===== src/rtl/ex_forward_scoreboard_pkg.sv =====
// Shared constants for the EX-stage hazard logic: instruction opcode classes
// and the default register index width.
package ex_hazard_pkg;

    localparam int DEFAULT_REG_ADDR_W = 5;

    localparam logic [6:0] IMME_ARITH = 7'b0010011;
    localparam logic [6:0] ARITH      = 7'b0110011;
    localparam logic [6:0] COND_JMP   = 7'b1100011;
    localparam logic [6:0] UNCOND_JMP = 7'b1101111;
    localparam logic [6:0] LOAD       = 7'b0000011;
    localparam logic [6:0] STORE      = 7'b0100011;

endpackage


===== src/rtl/ex_forward_scoreboard_fwd_mux.sv =====
// One source channel's forwarding select: EX_MEM beats MEM_WB beats WB-hold,
// and register x0 is never forwarded at any level.
module ex_fwd_mux
    import ex_hazard_pkg::*;
#(
    parameter int XLEN       = 32,
    parameter int REG_ADDR_W = DEFAULT_REG_ADDR_W,
    parameter int WB_BYPASS  = 1
) (
    input  logic [REG_ADDR_W-1:0] rs,
    input  logic                  rs_used,
    input  logic                  ex_mem_regwrite,
    input  logic                  ex_mem_memread,
    input  logic [REG_ADDR_W-1:0] ex_mem_rd,
    input  logic [XLEN-1:0]       ex_mem_data,
    input  logic                  mem_wb_regwrite,
    input  logic [REG_ADDR_W-1:0] mem_wb_rd,
    input  logic [XLEN-1:0]       mem_wb_data,
    input  logic                  hold_valid,
    input  logic [REG_ADDR_W-1:0] hold_rd,
    input  logic [XLEN-1:0]       hold_data,
    output logic [XLEN-1:0]       fwd_data,
    output logic                  fwd_enable
);

    // A load sitting in EX_MEM has no data yet, so it must not win the EX_MEM level.
    always_comb begin
        fwd_data   = '0;
        fwd_enable = 1'b0;
        if (rs_used && (rs != '0)) begin
            if (ex_mem_regwrite && !ex_mem_memread && (ex_mem_rd != '0) && (ex_mem_rd == rs)) begin
                fwd_data   = ex_mem_data;
                fwd_enable = 1'b1;
            end else if (mem_wb_regwrite && (mem_wb_rd != '0) && (mem_wb_rd == rs)) begin
                fwd_data   = mem_wb_data;
                fwd_enable = 1'b1;
            end else if ((WB_BYPASS != 0) && hold_valid && (hold_rd != '0) && (hold_rd == rs)) begin
                fwd_data   = hold_data;
                fwd_enable = 1'b1;
            end
        end
    end

endmodule


===== src/rtl/ex_forward_scoreboard.sv =====
// EX-stage forwarding and hazard unit: per-channel operand forwarding plus a
// pending-load scoreboard that stalls EX until a needed load result is forwardable.
module ex_forward_scoreboard
    import ex_hazard_pkg::*;
#(
    parameter int XLEN            = 32,
    parameter int REG_ADDR_W      = DEFAULT_REG_ADDR_W,
    parameter int NUM_SRC         = 2,
    parameter int MAX_OUTSTANDING = 4,
    parameter int WB_BYPASS       = 1
) (
    input  logic                          clk,
    input  logic                          rst_n,
    input  logic [NUM_SRC*REG_ADDR_W-1:0] ID_EX_rs,
    input  logic [NUM_SRC-1:0]            ID_EX_rs_used,
    input  logic [REG_ADDR_W-1:0]         ID_EX_rd,
    input  logic                          ID_EX_memread,
    input  logic                          ex_valid,
    input  logic                          flush,
    input  logic [REG_ADDR_W-1:0]         EX_MEM_rd,
    input  logic                          EX_MEM_regwrite,
    input  logic                          EX_MEM_memread,
    input  logic [XLEN-1:0]               EX_MEM_ALU_result,
    input  logic [REG_ADDR_W-1:0]         MEM_WB_rd,
    input  logic                          MEM_WB_regwrite,
    input  logic [XLEN-1:0]               MEM_WB_result,
    input  logic                          mem_resp_valid,
    input  logic [REG_ADDR_W-1:0]         mem_resp_rd,
    output logic [NUM_SRC*XLEN-1:0]       EX_hazard_data,
    output logic [NUM_SRC-1:0]            EX_hazard_data_enable,
    output logic                          EX_stall,
    output logic                          load_full,
    output logic [31:0]                   stall_cycles,
    output logic                          sb_error
);

    localparam int NUM_REGS = 1 << REG_ADDR_W;
    localparam int CNT_W    = $clog2(MAX_OUTSTANDING + 1);
    localparam logic [CNT_W-1:0] CNT_MAX = CNT_W'(MAX_OUTSTANDING);

    logic [NUM_REGS-1:0]   pending_q, pending_d;
    logic [CNT_W-1:0]      outstanding_q, outstanding_d;
    logic                  wb_hold_valid_q;
    logic [REG_ADDR_W-1:0] wb_hold_rd_q;
    logic [XLEN-1:0]       wb_hold_data_q;
    logic [31:0]           stall_cycles_q;
    logic                  sb_error_q;

    logic [NUM_SRC-1:0]    src_hit;
    logic                  resp_ok;
    logic                  issue_load;

    for (genvar s = 0; s < NUM_SRC; s++) begin : g_src
        logic [REG_ADDR_W-1:0] rs;
        assign rs = ID_EX_rs[s*REG_ADDR_W +: REG_ADDR_W];

        // A response arriving this cycle for rs is forwardable from MEM_WB, so it is not a hit.
        assign src_hit[s] = ID_EX_rs_used[s] && (rs != '0) && pending_q[rs]
                            && !(mem_resp_valid && (mem_resp_rd == rs));

        ex_fwd_mux #(
            .XLEN       (XLEN),
            .REG_ADDR_W (REG_ADDR_W),
            .WB_BYPASS  (WB_BYPASS)
        ) u_fwd_mux (
            .rs              (rs),
            .rs_used         (ID_EX_rs_used[s]),
            .ex_mem_regwrite (EX_MEM_regwrite),
            .ex_mem_memread  (EX_MEM_memread),
            .ex_mem_rd       (EX_MEM_rd),
            .ex_mem_data     (EX_MEM_ALU_result),
            .mem_wb_regwrite (MEM_WB_regwrite),
            .mem_wb_rd       (MEM_WB_rd),
            .mem_wb_data     (MEM_WB_result),
            .hold_valid      (wb_hold_valid_q),
            .hold_rd         (wb_hold_rd_q),
            .hold_data       (wb_hold_data_q),
            .fwd_data        (EX_hazard_data[s*XLEN +: XLEN]),
            .fwd_enable      (EX_hazard_data_enable[s])
        );
    end

    assign load_full  = (outstanding_q == CNT_MAX);
    assign EX_stall   = ex_valid && !flush
                        && ((|src_hit) || (ID_EX_memread && load_full && !mem_resp_valid));
    assign issue_load = ex_valid && !flush && !EX_stall && ID_EX_memread;
    assign resp_ok    = mem_resp_valid && (outstanding_q != '0) && pending_q[mem_resp_rd];

    assign stall_cycles = stall_cycles_q;
    assign sb_error     = sb_error_q;

    // Clear on a good response first, then set on issue, so a same-register set wins.
    // A full counter with only a bogus response cannot grow past MAX_OUTSTANDING.
    always_comb begin
        pending_d     = pending_q;
        outstanding_d = outstanding_q;
        if (resp_ok) begin
            pending_d[mem_resp_rd] = 1'b0;
        end
        if (issue_load && (ID_EX_rd != '0)) begin
            pending_d[ID_EX_rd] = 1'b1;
        end
        if (issue_load && !resp_ok && !load_full) begin
            outstanding_d = outstanding_q + CNT_W'(1);
        end else if (!issue_load && resp_ok) begin
            outstanding_d = outstanding_q - CNT_W'(1);
        end
    end

    always_ff @(posedge clk or negedge rst_n) begin
        if (!rst_n) begin
            pending_q       <= '0;
            outstanding_q   <= '0;
            wb_hold_valid_q <= 1'b0;
            wb_hold_rd_q    <= '0;
            wb_hold_data_q  <= '0;
            stall_cycles_q  <= '0;
            sb_error_q      <= 1'b0;
        end else begin
            pending_q       <= pending_d;
            outstanding_q   <= outstanding_d;
            wb_hold_valid_q <= MEM_WB_regwrite && (MEM_WB_rd != '0);
            wb_hold_rd_q    <= MEM_WB_rd;
            wb_hold_data_q  <= MEM_WB_result;
            if (EX_stall && (stall_cycles_q != 32'hFFFF_FFFF)) begin
                stall_cycles_q <= stall_cycles_q + 32'd1;
            end
            if (mem_resp_valid && !resp_ok) begin
                sb_error_q <= 1'b1;
            end
        end
    end

endmodule


===== config.mk =====
export PLATFORM = ihp-sg13g2
export DESIGN_NAME = ex_forward_scoreboard
export DESIGN_NICKNAME = d
export VERILOG_FILES = /design/src/rtl/ex_forward_scoreboard_pkg.sv /design/src/rtl/ex_forward_scoreboard_fwd_mux.sv /design/src/rtl/ex_forward_scoreboard.sv
export SDC_FILE = /design/constraint.sdc
export NUM_CORES = 1
export LEC_CHECK = 0
export ABC_CLOCK_PERIOD_IN_PS = 2750
export BUFFER_PORTS_ARGS = -buffer_cell sg13g2_buf_4
export CELL_PAD_IN_SITES_DETAIL_PLACEMENT = 0
export CELL_PAD_IN_SITES_GLOBAL_PLACEMENT = 1
export CORE_MARGIN = 25
export CORE_UTILIZATION = 46
export DETAILED_ROUTE_END_ITERATION = 10
export PLACE_DENSITY_LB_ADDON = 0.12
export SLEW_MARGIN = 10
export SYNTH_ARGS = -nofsm -noshare
export SYNTH_HDL_FRONTEND = slang
export SYNTH_SLANG_ARGS = --single-unit

===== constraint.sdc =====
create_clock -name clk -period 2.75 [get_ports clk]
set_input_delay 0 -clock clk [delete_from_list [all_inputs] [get_ports clk]]
set_output_delay 0 -clock clk [all_outputs]
set_load 0.03 [all_outputs]

===== ihp-sg13g2_excerpts/config.mk =====
# From ihp-sg13g2/config.mk (excerpt)
# The design's config.mk overrides what is set with ?=.
export DONT_USE_CELLS += \
sg13g2_lgcp_1 \
sg13g2_sighold \
sg13g2_slgcp_1 \
sg13g2_dfrbp_2
export CORE_MARGIN ?= 17.5
export PLACE_DENSITY ?= 0.65
export MIN_ROUTING_LAYER    ?= Metal2
export MAX_ROUTING_LAYER    ?= Metal5

===== ihp-sg13g2_excerpts/tech.lef =====
# From ihp-sg13g2/lef/sg13g2_tech.lef (excerpt)
LAYER Metal1
  TYPE ROUTING ;
  DIRECTION HORIZONTAL ;
  PITCH 0.42 ;
  WIDTH 0.16 ;
END Metal1
LAYER Metal2
  TYPE ROUTING ;
  DIRECTION VERTICAL ;
  PITCH 0.48 ;
  WIDTH 0.20 ;
END Metal2
LAYER Metal3
  TYPE ROUTING ;
  DIRECTION HORIZONTAL ;
  PITCH 0.42 ;
  WIDTH 0.20 ;
END Metal3
LAYER Metal4
  TYPE ROUTING ;
  DIRECTION VERTICAL ;
  PITCH 0.48 ;
  WIDTH 0.20 ;
END Metal4
LAYER Metal5
  TYPE ROUTING ;
  DIRECTION HORIZONTAL ;
  PITCH 0.42 ;
  WIDTH 0.20 ;
END Metal5
# From ihp-sg13g2/lef/sg13g2_stdcell.lef (excerpt)
SITE CoreSite
  CLASS CORE ;
  SIZE 0.48 BY 3.78 ;
END CoreSite

===== ihp-sg13g2_excerpts/setRC.tcl =====
# From ihp-sg13g2/setRC.tcl (excerpt)
# kohm/um and pF/um, for estimates until the routed wires are extracted.
set_layer_rc -layer Metal2 -resistance 2.53519E-03 -capacitance 1.69121E-04
set_layer_rc -layer Metal3 -resistance 1.54329E-03 -capacitance 1.82832E-04
set_layer_rc -layer Metal4 -resistance 6.31424E-04 -capacitance 1.66454E-04
set_layer_rc -layer Metal5 -resistance 6.84051E-04 -capacitance 8.57431E-05
set_wire_rc -signal -resistance 2.07259E-03 -capacitance 1.73072E-04
set_wire_rc -clock -resistance 2.48603E-03 -capacitance 1.44812E-04

===== ihp-sg13g2_excerpts/cells.lib =====
/* An excerpt, not the whole library; the values are those that the flow read. Cells: for some kinds
   of gate, the type with the most total area after synthesis of the first run. It also covers part
   of the worst setup path after layout of the first run. Delay tables are given for some arcs of
   that path, cut to the rows and columns near its slews and loads. Other cells, attributes and
   tables are omitted. */
/* ihp-sg13g2/lib/sg13g2_stdcell_typ_1p20V_25C.lib */
library (sg13g2_stdcell_typ_1p20V_25C) {
  delay_model : table_lookup;
  capacitive_load_unit (1,pf);
  leakage_power_unit : "1pW";
  time_unit : "1ns";
  voltage_unit : "1V";
  nom_temperature : 25;
  nom_voltage : 1.2;
  operating_conditions (sg13g2_stdcell_typ_1p20V_25C) {
    process : 1;
    temperature : 25;
    voltage : 1.2;
  }
  lu_table_template (TIMING_DELAY_7x7ds1) {
    variable_1 : input_net_transition;
    variable_2 : total_output_net_capacitance;
  }
  cell (sg13g2_a21oi_1) {
    area : 9.072;
    pin (Y) {
      direction : "output";
      function : "!((A1*A2)+B1)";
      timing () {
        related_pin : "A2";
        timing_sense : negative_unate;
        timing_type : combinational;
        cell_rise (TIMING_DELAY_7x7ds1) {
          index_1 ("0.0186, 0.0966");
          index_2 ("0.001, 0.0234, 0.039");
          values ( \
            "0.0549455, 0.186451, 0.276798", \
            "0.0831245, 0.219637, 0.310125" \
          );
        }
      }
    }
    pin (A1) {
      direction : "input";
      capacitance : 0.00301392;
    }
    pin (A2) {
      direction : "input";
      capacitance : 0.00304949;
    }
    pin (B1) {
      direction : "input";
      capacitance : 0.00287829;
    }
  }
  cell (sg13g2_a22oi_1) {
    area : 10.8486;
    cell_leakage_power : 138.865;
    pin (Y) {
      direction : "output";
      function : "!((A1*A2)+(B1*B2))";
    }
    pin (A1) {
      direction : "input";
      capacitance : 0.00310361;
    }
    pin (A2) {
      direction : "input";
      capacitance : 0.00309569;
    }
    pin (B1) {
      direction : "input";
      capacitance : 0.00303787;
    }
    pin (B2) {
      direction : "input";
      capacitance : 0.00301539;
    }
  }
  cell (sg13g2_and2_1) {
    area : 9.072;
    pin (X) {
      direction : "output";
      function : "(A*B)";
      timing () {
        related_pin : "B";
        timing_sense : positive_unate;
        timing_type : combinational;
        cell_rise (TIMING_DELAY_7x7ds1) {
          index_1 ("0.0186, 0.0966");
          index_2 ("0.001, 0.0234");
          values ( \
            "0.0708644, 0.139707", \
            "0.101782, 0.171414" \
          );
        }
      }
    }
    pin (A) {
      direction : "input";
      capacitance : 0.00254256;
    }
    pin (B) {
      direction : "input";
      capacitance : 0.00253612;
    }
  }
  cell (sg13g2_dfrbpq_1) {
    area : 48.9888;
    cell_leakage_power : 510.516;
    pin (Q) {
      direction : "output";
      function : "IQ";
    }
    pin (CLK) {
      direction : "input";
      capacitance : 0.00276968;
    }
    pin (D) {
      direction : "input";
      capacitance : 0.00141962;
    }
    pin (RESET_B) {
      direction : "input";
      capacitance : 0.00508666;
    }
    ff (IQ,IQN) {
      clear : "RESET_B'";
      clocked_on : "CLK";
      next_state : "D";
    }
  }
  cell (sg13g2_dlygate4sd3_1) {
    area : 16.3296;
    pin (X) {
      direction : "output";
      function : "A";
      timing () {
        related_pin : "A";
        timing_sense : positive_unate;
        timing_type : combinational;
        cell_rise (TIMING_DELAY_7x7ds1) {
          index_1 ("0.0186, 0.0966");
          index_2 ("0.001, 0.0234, 0.039");
          values ( \
            "0.345051, 0.422955, 0.467798", \
            "0.385669, 0.463611, 0.508373" \
          );
        }
      }
    }
    pin (A) {
      direction : "input";
      capacitance : 0.00150175;
    }
  }
  cell (sg13g2_mux4_1) {
    area : 38.1024;
    cell_leakage_power : 464.975;
    pin (X) {
      direction : "output";
      function : "(A0*(!S0*!S1))+(A1*(S0*!S1))+(A2*(!S0*S1))+(A3*(S0*S1))";
    }
    pin (A0) {
      direction : "input";
      capacitance : 0.0027824;
    }
    pin (A1) {
      direction : "input";
      capacitance : 0.00275974;
    }
    pin (A2) {
      direction : "input";
      capacitance : 0.00278105;
    }
    pin (A3) {
      direction : "input";
      capacitance : 0.00284281;
    }
    pin (S0) {
      direction : "input";
      capacitance : 0.00824878;
    }
    pin (S1) {
      direction : "input";
      capacitance : 0.00501805;
    }
  }
  cell (sg13g2_nand2b_1) {
    area : 9.072;
    pin (Y) {
      direction : "output";
      function : "!(!A_N*B)";
      timing () {
        related_pin : "B";
        timing_sense : negative_unate;
        timing_type : combinational;
        cell_rise (TIMING_DELAY_7x7ds1) {
          index_1 ("0.0186, 0.0966, 0.174");
          index_2 ("0.001, 0.0234, 0.039");
          values ( \
            "0.0261567, 0.0904872, 0.133911", \
            "0.0523392, 0.133828, 0.178331", \
            "0.0661732, 0.168479, 0.217948" \
          );
        }
      }
    }
    pin (A_N) {
      direction : "input";
      capacitance : 0.00224218;
    }
    pin (B) {
      direction : "input";
      capacitance : 0.00302537;
    }
  }
  cell (sg13g2_nor3_1) {
    area : 9.072;
    pin (Y) {
      direction : "output";
      function : "!(A+B+C)";
      timing () {
        related_pin : "C";
        timing_sense : negative_unate;
        timing_type : combinational;
        cell_rise (TIMING_DELAY_7x7ds1) {
          index_1 ("0.0186, 0.0966, 0.174");
          index_2 ("0.001, 0.0234, 0.039");
          values ( \
            "0.05497, 0.255903, 0.392517", \
            "0.079928, 0.28532, 0.42247", \
            "0.0963977, 0.315647, 0.452484" \
          );
        }
      }
    }
    pin (A) {
      direction : "input";
      capacitance : 0.00301098;
    }
    pin (B) {
      direction : "input";
      capacitance : 0.00302226;
    }
    pin (C) {
      direction : "input";
      capacitance : 0.00289876;
    }
  }
  cell (sg13g2_xnor2_1) {
    area : 14.5152;
    cell_leakage_power : 194.767;
    pin (Y) {
      direction : "output";
      function : "!(A^B)";
    }
    pin (A) {
      direction : "input";
      capacitance : 0.00562179;
    }
    pin (B) {
      direction : "input";
      capacitance : 0.00508831;
    }
  }
}

# Word-level counts from Yosys, hierarchy flattened
# Index checks and enable logic that the tools add are counted.
[totals]
elab_cells = 112
input_bits = 105
register_bits = 106
mem_count = 0
mem_bits_rw = 0
out_inout_bits = 101
mem_bits_ro = 0
latchBits = 0
[op_classes]
eq_ne = 10
n_reduce_logical = 53
n_addsub = 3
order_cmp = 6
mul = 0
mux = 30
n_bitwise = 3
n_div = 0
shift = 0
[op_table]
columns = ["cell", "n"]
rows = [
  ["32-bit 2-to-1 mux", 10],
  ["5-bit == test", 8],
  ["1-bit logical AND", 34],
  ["32-bit by 1-bit adder with 32-bit output (second input constant)", 1],
  ["32-bit AND", 1],
  ["32-bit inequality test (second input constant)", 1],
  ["32-bit inverter", 1],
  ["32-bit bitwise OR", 1],
  ["5-bit nonzero test", 6],
  ["5-bit by 6-bit < comparator with 1-bit output (second input constant)", 4],
  ["1-bit binary-select mux with 5-bit select", 3],
  ["1-bit 2-to-1 mux", 13],
  ["1-bit demux with 5-bit select", 2],
  ["5-bit by 1-bit greater-or-equal comparator with 1-bit output (second input constant)", 2],
  ["1-bit logical NOT", 9],
  ["3-bit 2-to-1 mux", 2],
  ["3-bit by 1-bit adder with 3-bit output (second input constant)", 1],
  ["3-bit == test (second input constant)", 1],
  ["3-bit nonzero test", 1],
  ["3-bit by 1-bit subtractor with 3-bit output (second input constant)", 1],
  ["2-bit nonzero test", 1],
  ["2-bit OR reduction", 1],
  ["1-bit logical OR", 1],
]

# Longest topological paths before layout
# Gate-level depths: netlist of the first run.
[logic_depth]
word_depth = 14
mapped_depth = 12
mapped_depth_nobuf = 8

# Cells and area by module
# Synthesis of the first run repeated with hierarchy kept, for this count alone.
[hier_totals]
cells_unflattened = 944
hier_area_um2 = 14440.6
[modules_own_cells]
columns = ["mod", "instances", "area_per_inst_um2", "seq_area_each_um2", "cells_per_inst"]
rows = [
  ["ex_forward_scoreboard", 1, 9901.0, 5192.8, 508],
  ["ex_fwd_mux", 2, 2269.8, 0.0, 218],
]

# Worst setup path after synthesis of the first run
# Ideal clock, no wire load.
[synth_path]
path_kind = "register to register"
startpoint = "register stall_cycles_q[2] (netlist: stall_cycles[2])"
endpoint = "register stall_cycles_q[1] (netlist: stall_cycles[1])"
path_slack_ps = 1158
synth_period_minus_slack_ps = 1592
n_path_buf = 2
setup_ps = 128
required_ps = 2622
path_stages_with_launch = 11
arrival_time_ps = 1464
path_cell_list = "dfrbpq_1 > and3_1 > and4_1 > and3_1 > nand3_1 > nor2_2 > a221oi_1 > buf_8 > buf_8 > nand2_1 > xnor2_1"
[synth_between]
elab_chain_cells = 2
[synth_lines]
columns = ["item", "line", "rtl"]
rows = [
  ["start: declaration", "ex_forward_scoreboard.sv:46", "logic [31:0] stall_cycles_q;"],
  ["start signal: assignment", "ex_forward_scoreboard.sv:126", "stall_cycles_q <= stall_cycles_q + 32'd1;"],
  ["32-bit inequality test", "ex_forward_scoreboard.sv:125", "if (EX_stall && (stall_cycles_q != 32'hFFFF_FFFF)) begin"],
  ["1-bit logical AND", "ex_forward_scoreboard.sv:125", ""],
]
# No other way between the ends.
# A chain may end at the register's enable or synchronous reset.

# Worst setup path in the final report of the first run
[layout_path]
startpoint = "input MEM_WB_rd[1]"
endpoint = "output EX_hazard_data[15]"
[layout_between]
elab_chain_cells = 6
elab_cells_between_ends = 7
classes_between = "1 x eq/ne; 3 x mux; 3 x reduce/logical"
[layout_lines]
columns = ["item", "line", "rtl"]
rows = [
  ["start: declaration", "ex_forward_scoreboard.sv:24", "input logic [REG_ADDR_W-1:0] MEM_WB_rd,"],
  ["5-bit nonzero test", "ex_forward_scoreboard_fwd_mux.sv:34", "end else if (mem_wb_regwrite && (mem_wb_rd != '0) && (mem_wb_rd == rs)) begin"],
  ["1-bit logical AND", "ex_forward_scoreboard_fwd_mux.sv:34", ""],
  ["1-bit logical AND (*)", "ex_forward_scoreboard_fwd_mux.sv:34", ""],
  ["32-bit 2-to-1 mux (*)", "ex_forward_scoreboard_fwd_mux.sv:34", ""],
  ["32-bit 2-to-1 mux (*)", "ex_forward_scoreboard_fwd_mux.sv:31", "if (ex_mem_regwrite && !ex_mem_memread && (ex_mem_rd != '0) && (ex_mem_rd == rs)) begin"],
  ["32-bit 2-to-1 mux (*)", "ex_forward_scoreboard_fwd_mux.sv:30", "if (rs_used && (rs != '0)) begin"],
  ["end: declaration", "ex_forward_scoreboard.sv:29", "output logic [NUM_SRC*XLEN-1:0] EX_hazard_data,"],
]
# Every way passes the cells marked *; elsewhere a longest branch is shown, timed or not.

# The excerpt's cells in the synthesized netlist of the first run
[synth_cell_usage]
columns = ["lib_cell", "n", "area_um2"]
rows = [
  ["dfrbpq_1", 106, 5192.8],
  ["mux4_1", 21, 800.2],
  ["xnor2_1", 49, 711.2],
  ["a22oi_1", 65, 705.2],
  ["a21oi_1", 71, 644.1],
  ["nand2b_1", 16, 145.2],
  ["and2_1", 13, 117.9],
  ["nor3_1", 8, 72.6],
  ["other types (27)", 391, 4004.4],
  ["total", 740, 12393.5],
]

# Slew, load and delay along the final worst setup path of the first run
# Loads are pin plus wire capacitance. Wire resistance can move a delay away from a plain table lookup.
[layout_launch]
path_kind = "input to output"
input_arrival_ns = 0.0000
[layout_arcs]
columns = ["lib_cell", "pins", "edges", "wire_delay_in_ns", "input_transition_ns", "load_pF", "cell_delay_ns"]
rows = [
  ["dlygate4sd3_1", "A->X", "rise->rise", 0.0000, 0.0001, 0.0074, 0.3575],
  ["buf_4", "A->X", "rise->rise", 0.0001, 0.0498, 0.0217, 0.1044],
  ["nor4_1", "D->Y", "rise->fall", 0.0002, 0.0386, 0.0035, 0.0382],
  ["nand2b_1", "B->Y", "fall->rise", 0.0000, 0.0337, 0.0030, 0.0372],
  ["and2_1", "B->X", "rise->rise", 0.0000, 0.0291, 0.0131, 0.1122],
  ["nand4_1", "A->Y", "rise->fall", 0.0001, 0.0640, 0.0081, 0.1302],
  ["nor3_1", "C->Y", "fall->rise", 0.0001, 0.1248, 0.0164, 0.2304],
  ["nor2b_1", "B_N->Y", "rise->rise", 0.0003, 0.2408, 0.0396, 0.3655],
  ["buf_1", "A->X", "rise->rise", 0.0013, 0.3365, 0.0385, 0.2450],
  ["buf_1", "A->X", "rise->rise", 0.0008, 0.1632, 0.0369, 0.2052],
  ["a22oi_1", "B1->Y", "rise->fall", 0.0007, 0.1563, 0.0080, 0.1134],
  ["a21oi_1", "A2->Y", "fall->rise", 0.0001, 0.0834, 0.0077, 0.1192],
  ["buf_4", "A->X", "rise->rise", 0.0001, 0.1017, 0.0340, 0.1417],
]
[layout_capture]
arrival_time_ns = 2.2046
required_ns = 2.7500
path_slack_ns = 0.5454

==> run metrics, run 1 <==
Levels on crit path 13; relative slew slack a little over 80%; wire length on Metal4 around 1500 µm; number of remaining DRC errors 0; Post-DP HPWL ~28000 µm; hold_ws 0.0373 ns; area grow syn2layout 33.4%; global-route wire length before repair approximately 50000 µm; Max Used Layer Metal5; Initial Utilization 46.6%; routed wl Metal3 between 15000 and 20000 µm; clock slew at reported path FFs about 0.03 ns; WL/cell 33.5 µm; commonest non-fill, non-tap cell in the layout buf_4; grt ovf 0; max incr delay on CP approximately 0.37 ns; pre-CTS setup slack between 0.6 and 0.7 ns; gr usage total 9.68%; Layout Nets about 1.1k; largest net degree at the start of global routing 17; area post-placement between 15000 and 20000 µm²; Worst setup EP type output port; YS warnings 1; clock sinks between 100 and 150; Fin Clk Skew ~0.012 ns; max-slew violation count 0; Worst setup SP type input pin; post-synthesis compound-gate area fraction between 10% and 20%; critical path's top delay family buffers and inverters; die height between 200 and 250 µm; Synth cell types 35; endpoints failing setup 0; max-cap check violation count 0; Seq/Total Area, Yosys a little over two fifths; Worst Hold Class input pin to flip-flop; clock latency on the worst-skew pair between 0.3 and 0.4 ns; DRT iter0 DRCs 521; drt total wl roughly 34000 µm; fmax between 0.4 and 0.5 GHz; setup bufs post-CTS 0; critical path arrival 2.20 ns; Cell Area, Synth roughly 12000 µm²; Simple-Gate Fraction of Synth Area ~17%; status complete, but fails checks; Pwr Density 255 nW/µm²; Tapcells 0; row count 43; Required @ worst endpoint between 2 and 3 ns; failing checks fanout limit; GP Congestion between 0.6 and 0.7; CP Max Fanout 8; worst-path cell chain dlygate4sd3_1, buf_4, nor4_1, nand2b_1, and2_1, nand4_1, nor3_1, nor2b_1, buf_1, buf_1, a22oi_1, a21oi_1, buf_4; layout cell share with drive strength beyond 1 a little under a quarter; I/O Pins roughly 210; main combinational cell family by area after synthesis simple AND/OR/NAND/NOR gates; Setup CP Type input pin to output port; Non-Filler Instances about 1.0k; post-synthesis xor/xnor area fraction 8.20%; CTS buffer count 17; DRT antenna net count 0; Hold Path Cell Cnt 5; initial antenna violation count 0; max-fanout violation count 1; min cycle time layout between 2 and 2.5 ns; H-Tree Depth 4; Final period util about four fifths; Worst-Margin Slew between 0.4 and 0.5 ns; DRT Pass-1 Iters 4; most frequent cells in the layout buf_4, dfrbpq_1, nand2_1; Vias ~6.7k; Max clock buf depth 2; final setup TNS 0 ns; Vias/cell 6.65; final worst slack about 0.55 ns; core area 26600 µm²; clock tree from TritonCTS built; syn avg cell area 16.8 µm²; Mapped Cells 740; CTS-repair resized insts 0; Port-buffer cells between 200 and 250; Peak supply drop around 4.5 mV; vias in the first global route just under 7k; DP Cell Count 948; slowest CP cell nor2b_1; Finished Cell Area roughly 17000 µm²; clk root buf buf_8; die area 45900 µm²; syn nets between 800 and 900; Leakage approximately 770 nW; Horiz. Die Dim roughly 210 µm; cell count of the worst reg-to-reg path 9; RSZ-0062 raised after global routing no; #FFs+latches synth roughly 110; post-synthesis mux area share about 8.4%; Final Hold Fails 0; antenna fix cells 0; Crit path buffers/inverters 5; WL Metal2 roughly 17000 µm
## layer usage
| layer | vias up | track usage (%) |
|---|---|---|
| Metal4 | 2 | 0.561 |
| Metal1 | 3316 | - |
| Metal5 | - | 0 |
| Metal2 | 3187 | 23.3 |
| Metal3 | 240 | 15.7 |
## worst register-to-register path: stages, from the launching register on
cell      delay (ns)
dfrbpq_1        0.23
nor2_2          0.10
nand4_1         0.25
and4_1          0.16
nand3_1         0.04
nand3b_1        0.16
a221oi_1        0.42
buf_1           0.26
nand4_1         0.18
xnor2_1         0.13
## report_power, final
group / internal (mW) / switching (mW)
logic: 0.297 / 0.269
registers: 2.22 / 0.0950
clock network: 0.878 / 0.456
## cells in the mapped netlist
cell type	instances	area (µm²)
a21oi_1	71	644
mux2_1	13	236
nor2_1	13	94.3
or3_1	4	50.8
o21ai_1	69	626
nand4_1	22	240
buf_1	33	240
buf_4	8	116
or4_1	2	29.0
and4_1	6	87.1
a22oi_1	65	705
nor3_1	8	72.6
mux4_1	21	800
buf_2	16	145
and3_1	5	63.5
a21oi_2	1	14.5
nand3b_1	10	127
nand2_1	86	624
nor2b_1	9	81.6
nand3_1	29	263
inv_2	1	7.26
dfrbpq_1	106	5190
xnor2_1	49	711
a21o_1	4	50.8
buf_16	2	90.7
a221oi_1	1	14.5
buf_8	12	283
and2_1	13	118
inv_1	11	59.9
nand2b_1	16	145
nor3_2	3	49.0
nor4_1	6	65.3
or2_1	1	9.07
xor2_1	21	305
nor2_2	3	32.7
## cells by family (layout without fill, tap and decap cells)
family,after synthesis,in the layout
AOI/OAI and AO/OA,211,211
xor gates and xnor gates,70,70
buffers and inverters,83,358
DFF,106,106
muxes,34,34
and+or+nand+nor,236,236
## layout make-up
type | count | area [µm²]
inverter | 12 | 67.1
sequential | 106 | 5190
timing repair buffer | 323 | 4230
multi-input combinational | 551 | 6260
clock buffer | 17 | 749
fill | 1331 | 10100
clock inverter | 6 | 32.7
## timing repair
action / in CTS / in global routing
endpoints found under the setup margin: 0 / 0
hold buffers: 44 / 0
hold endpoints to repair: 72 / 0
## stage by stage
| stage | total power, mW | util, % |
|---|---|---|
| 3_3_place_gp | 2.84 | 56.5 |
| 2_1_floorplan | 2.64 | - |
| 3_5_place_dp | 2.86 | 56.5 |
| 4_1_cts | 4.23 | 62.1 |
| 6_report | 4.22 | 62.1 |
| 5_1_grt | 4.35 | 62.1 |
## final timing paths
| kind | from | end | slack (ns) |
|---|---|---|---|
| hold reg to reg | sb_error$_DFFE_PN0P_ | sb_error$_DFFE_PN0P_ | 0.29 |
| hold / removal | ex_valid | stall_cycles[31]$_DFFE_PN0P_ | 0.04 |
| min in group asynchronous | rst_n | stall_cycles[21]$_DFFE_PN0P_ | 0.29 |
| setup / recovery | MEM_WB_rd[1] | EX_hazard_data[15] | 0.55 |
| setup reg to reg | outstanding_q[0]$_DFFE_PN0P_ | stall_cycles[29]$_DFFE_PN0P_ | 0.70 |
| max in group asynchronous | rst_n | wb_hold_rd_q[1]$_DFF_PN0_ | 1.67 |
## flip-flops by register name, indices dropped and copies added, names as in the netlist
name             flops
outstanding_q        3
pending_q           32
sb_error             1
stall_cycles        32
wb_hold_data_q      32
wb_hold_rd_q         5
wb_hold_valid_q      1
Power figures use the tool's default switching activity.
==> inputs of run 2 (changes only) <==
ABC_CLOCK_PERIOD_IN_PS = 2300   (was 2750)
CORE_UTILIZATION = 43   (was 46)
clock period = 2.3 ns   (was 2.75 ns; I/O delays follow)
==> run metrics, run 2 (synthesis results as in run 1) <==
r2r endpoint stall_cycles[4]$_DFFE_PN0P_ (was stall_cycles[29]$_DFFE_PN0P_); Metal2 usage 23.8% (was 23.3%); failing checks fanout limit (unchanged); Initial Utilization 44.1% (was 46.6%); clock slew at reported path FFs 0.03 ns (about the same); clk root buf buf_8 (unchanged); WL/cell 34.6 µm (was 33.5 µm); Worst setup SP type input pin (unchanged); Leakage 856 nW (was 766 nW); DRT iter0 DRCs 425 (was 521); relative slew slack 81.8% (was 81.3%); worst-path cell chain dlygate4sd3_1, buf_4, and2_1, nand4_1, nor3_1, nor2b_2, buf_1, buf_1, a22oi_1, a21oi_1, buf_4 (was dlygate4sd3_1, buf_4, nor4_1, nand2b_1, and2_1, nand4_1, nor3_1, nor2b_1, buf_1, buf_1, a22oi_1, a21oi_1, buf_4); Final Hold Fails 0 (unchanged); number of remaining DRC errors 0 (unchanged); wire length on Metal4 1250 µm (was 1510 µm); WL Metal2 18400 µm (was 16900 µm); cell count of the worst reg-to-reg path 10 (was 9); DRT antenna net count 0 (unchanged); gr usage total 9.60% (was 9.68%); max-fanout violation count 1 (unchanged); GP Congestion 0.626 (was 0.608); die area 48300 µm² (was 45900 µm²); clock sinks 106 (unchanged); vias in the first global route 6892 (was 6926); Worst setup EP type output port (unchanged); slowest CP cell dlygate4sd3_1 (was nor2b_1); Horiz. Die Dim 220 µm (was 214 µm); Peak supply drop 16.5 mV (was 4.49 mV); status complete, but fails checks (unchanged); routed wl Metal3 15800 µm (was 15600 µm); Setup CP Type input pin to output port (unchanged); Vias 6760 (was 6745); DRT Pass-1 Iters 4 (unchanged); Worst-Margin Slew 0.457 ns (was 0.469 ns); max-cap check violation count 0 (unchanged); Crit path buffers/inverters 5 (unchanged); setup bufs post-CTS 0 (unchanged); clock latency on the worst-skew pair 0.30 ns (was 0.31 ns); Metal3 global-route usage 15.1% (was 15.7%); layout cell share with drive strength beyond 1 22.9% (was 22.7%); grt ovf 0 (unchanged); Vias/cell 6.60 (was 6.65); Hold Startpoint ex_valid (unchanged); antenna fix cells 0 (unchanged); min cycle time layout between 2 and 2.5 ns; H-Tree Depth 4 (unchanged); core area 28100 µm² (was 26600 µm²); commonest non-fill, non-tap cell in the layout buf_4 (unchanged); initial antenna violation count 0 (unchanged); Layout Nets 1126 (was 1116); fillers 1451 (was 1331); worst setup path start MEM_WB_regwrite (was MEM_WB_rd[1]); final setup TNS 0 ns (unchanged); RSZ-0062 raised after global routing no (unchanged); CTS buffer count 17 (unchanged); global-route wire length before repair 52300 µm (was 50300 µm); die height 220 µm (was 214 µm); Required @ worst endpoint 2.30 ns (was 2.75 ns); I/O Pins 206 (unchanged); fin util 59.2% (was 62.1%); worst reg-to-reg setup slack 0.28 ns (was 0.70 ns); critical path's top delay family buffers and inverters (unchanged); endpoints failing setup 0 (unchanged); reg2reg start outstanding_q[0]$_DFFE_PN0P_ (unchanged); row count 44 (was 43); Post-DP HPWL 29100 µm (was 27700 µm); Worst Hold Class input pin to flip-flop (unchanged); CP Max Fanout 8 (unchanged); Fin Clk Skew 0.00344 ns (was 0.0117 ns); GRT busiest layer Metal2 (unchanged); max incr delay on CP 0.35 ns (was 0.37 ns); Port-buffer cells 205 (unchanged); Hold Path Cell Cnt 5 (unchanged); max-slew violation count 0 (unchanged); pre-CTS setup slack 0.247 ns (was 0.637 ns); Max clock buf depth 2 (unchanged); grt Metal4 use 0.447% (was 0.561%); area grow syn2layout 34.3% (was 33.4%); final worst slack 0.212 ns (was 0.545 ns); fmax between 0.4 and 0.5 GHz; Final period util approximately nine tenths; Tapcells 0 (unchanged); clock tree from TritonCTS built (unchanged); drt total wl 35400 µm (was 34000 µm); hold endpoint stall_cycles[31]$_DFFE_PN0P_ (unchanged); largest net degree at the start of global routing 17 (unchanged); Pwr Density 303 nW/µm² (was 255 nW/µm²); critical path arrival 2.09 ns (was 2.20 ns); most frequent cells in the layout buf_4, dfrbpq_1, nand2_1 (unchanged)
## run 2: cell count changes in the layout (fill, tap and decap cells not counted)
| cell | delta |
|---|---|
| nor2b_1 | -1 |
| buf_2 | +3 |
| dlygate4sd3_1 | +2 |
| buf_1 | +4 |
| nor2b_2 | +1 |
| buf_4 | +1 |
## run 2: per-stage QoR
step,power [mW],std cells,hold WS (ns),instance area [µm²]
after floorplan,3.16,740,0.0322,12400
after global placement,3.40,956,0.100,15100
after detailed placement,3.42,956,0.101,15100
after CTS,5.05,1025,0.0120,16600
after global routing,5.19,1025,0.0197,16600
final,5.04,1025,0.0213,16600
## run 2: repair_timing
item,CTS,global route
hold buffers,46,0
endpoints found under the hold margin,60,0
setup endpoints to repair,0,16
gates resized for setup,0,1
## run 2: worst reg2reg max path, stage delays in order, from the launching register on
cell	delay (ns)
dfrbpq_1	0.23
nor2_2	0.10
nand4_1	0.26
and4_1	0.16
nand3_1	0.05
nand3b_1	0.22
a221oi_1	0.20
buf_1	0.20
buf_1	0.21
nand4_1	0.17
xnor2_1	0.11
## run 2: how the worst max path moves through the flow
stage / to / slack, ns / cells after the start
2_1_floorplan: stall_cycles[1]$_DFFE_PN0P_ / 0.71 / 10
3_3_place_gp: stall_cycles[4]$_DFFE_PN0P_ / 0.23 / 10
3_5_place_dp: stall_cycles[4]$_DFFE_PN0P_ / 0.25 / 10
4_1_cts: EX_hazard_data[16] / 0.07 / 11
5_1_grt: EX_hazard_data[16] / 0.001 / 11
6_report: EX_hazard_data[16] / 0.21 / 11
## run 2: per-layer routing
layer,vias to the layer above,part of all wire (%)
Metal4,0,3.5
Metal2,3217,52
Metal3,201,45
Metal5,-,0
Metal1,3342,-
## run 2: power by group
group / total, mW / switching [mW] / internal [mW]
sequential: 2.77 / 0.109 / 2.66
combinational: 0.683 / 0.323 / 0.359
clock: 1.59 / 0.536 / 1.05
total: 5.04 / 0.969 / 4.07
## run 2: final cells by class
class | instances | area [µm²] | share of cell area [%]
clock inverter | 6 | 32.7 | 0.196
multi-input combinational | 551 | 6270 | 37.6
clock buffer | 17 | 749 | 4.50
sequential | 106 | 5190 | 31.2
timing repair buffer | 333 | 4330 | 26.0
inverter | 12 | 67.1 | 0.403
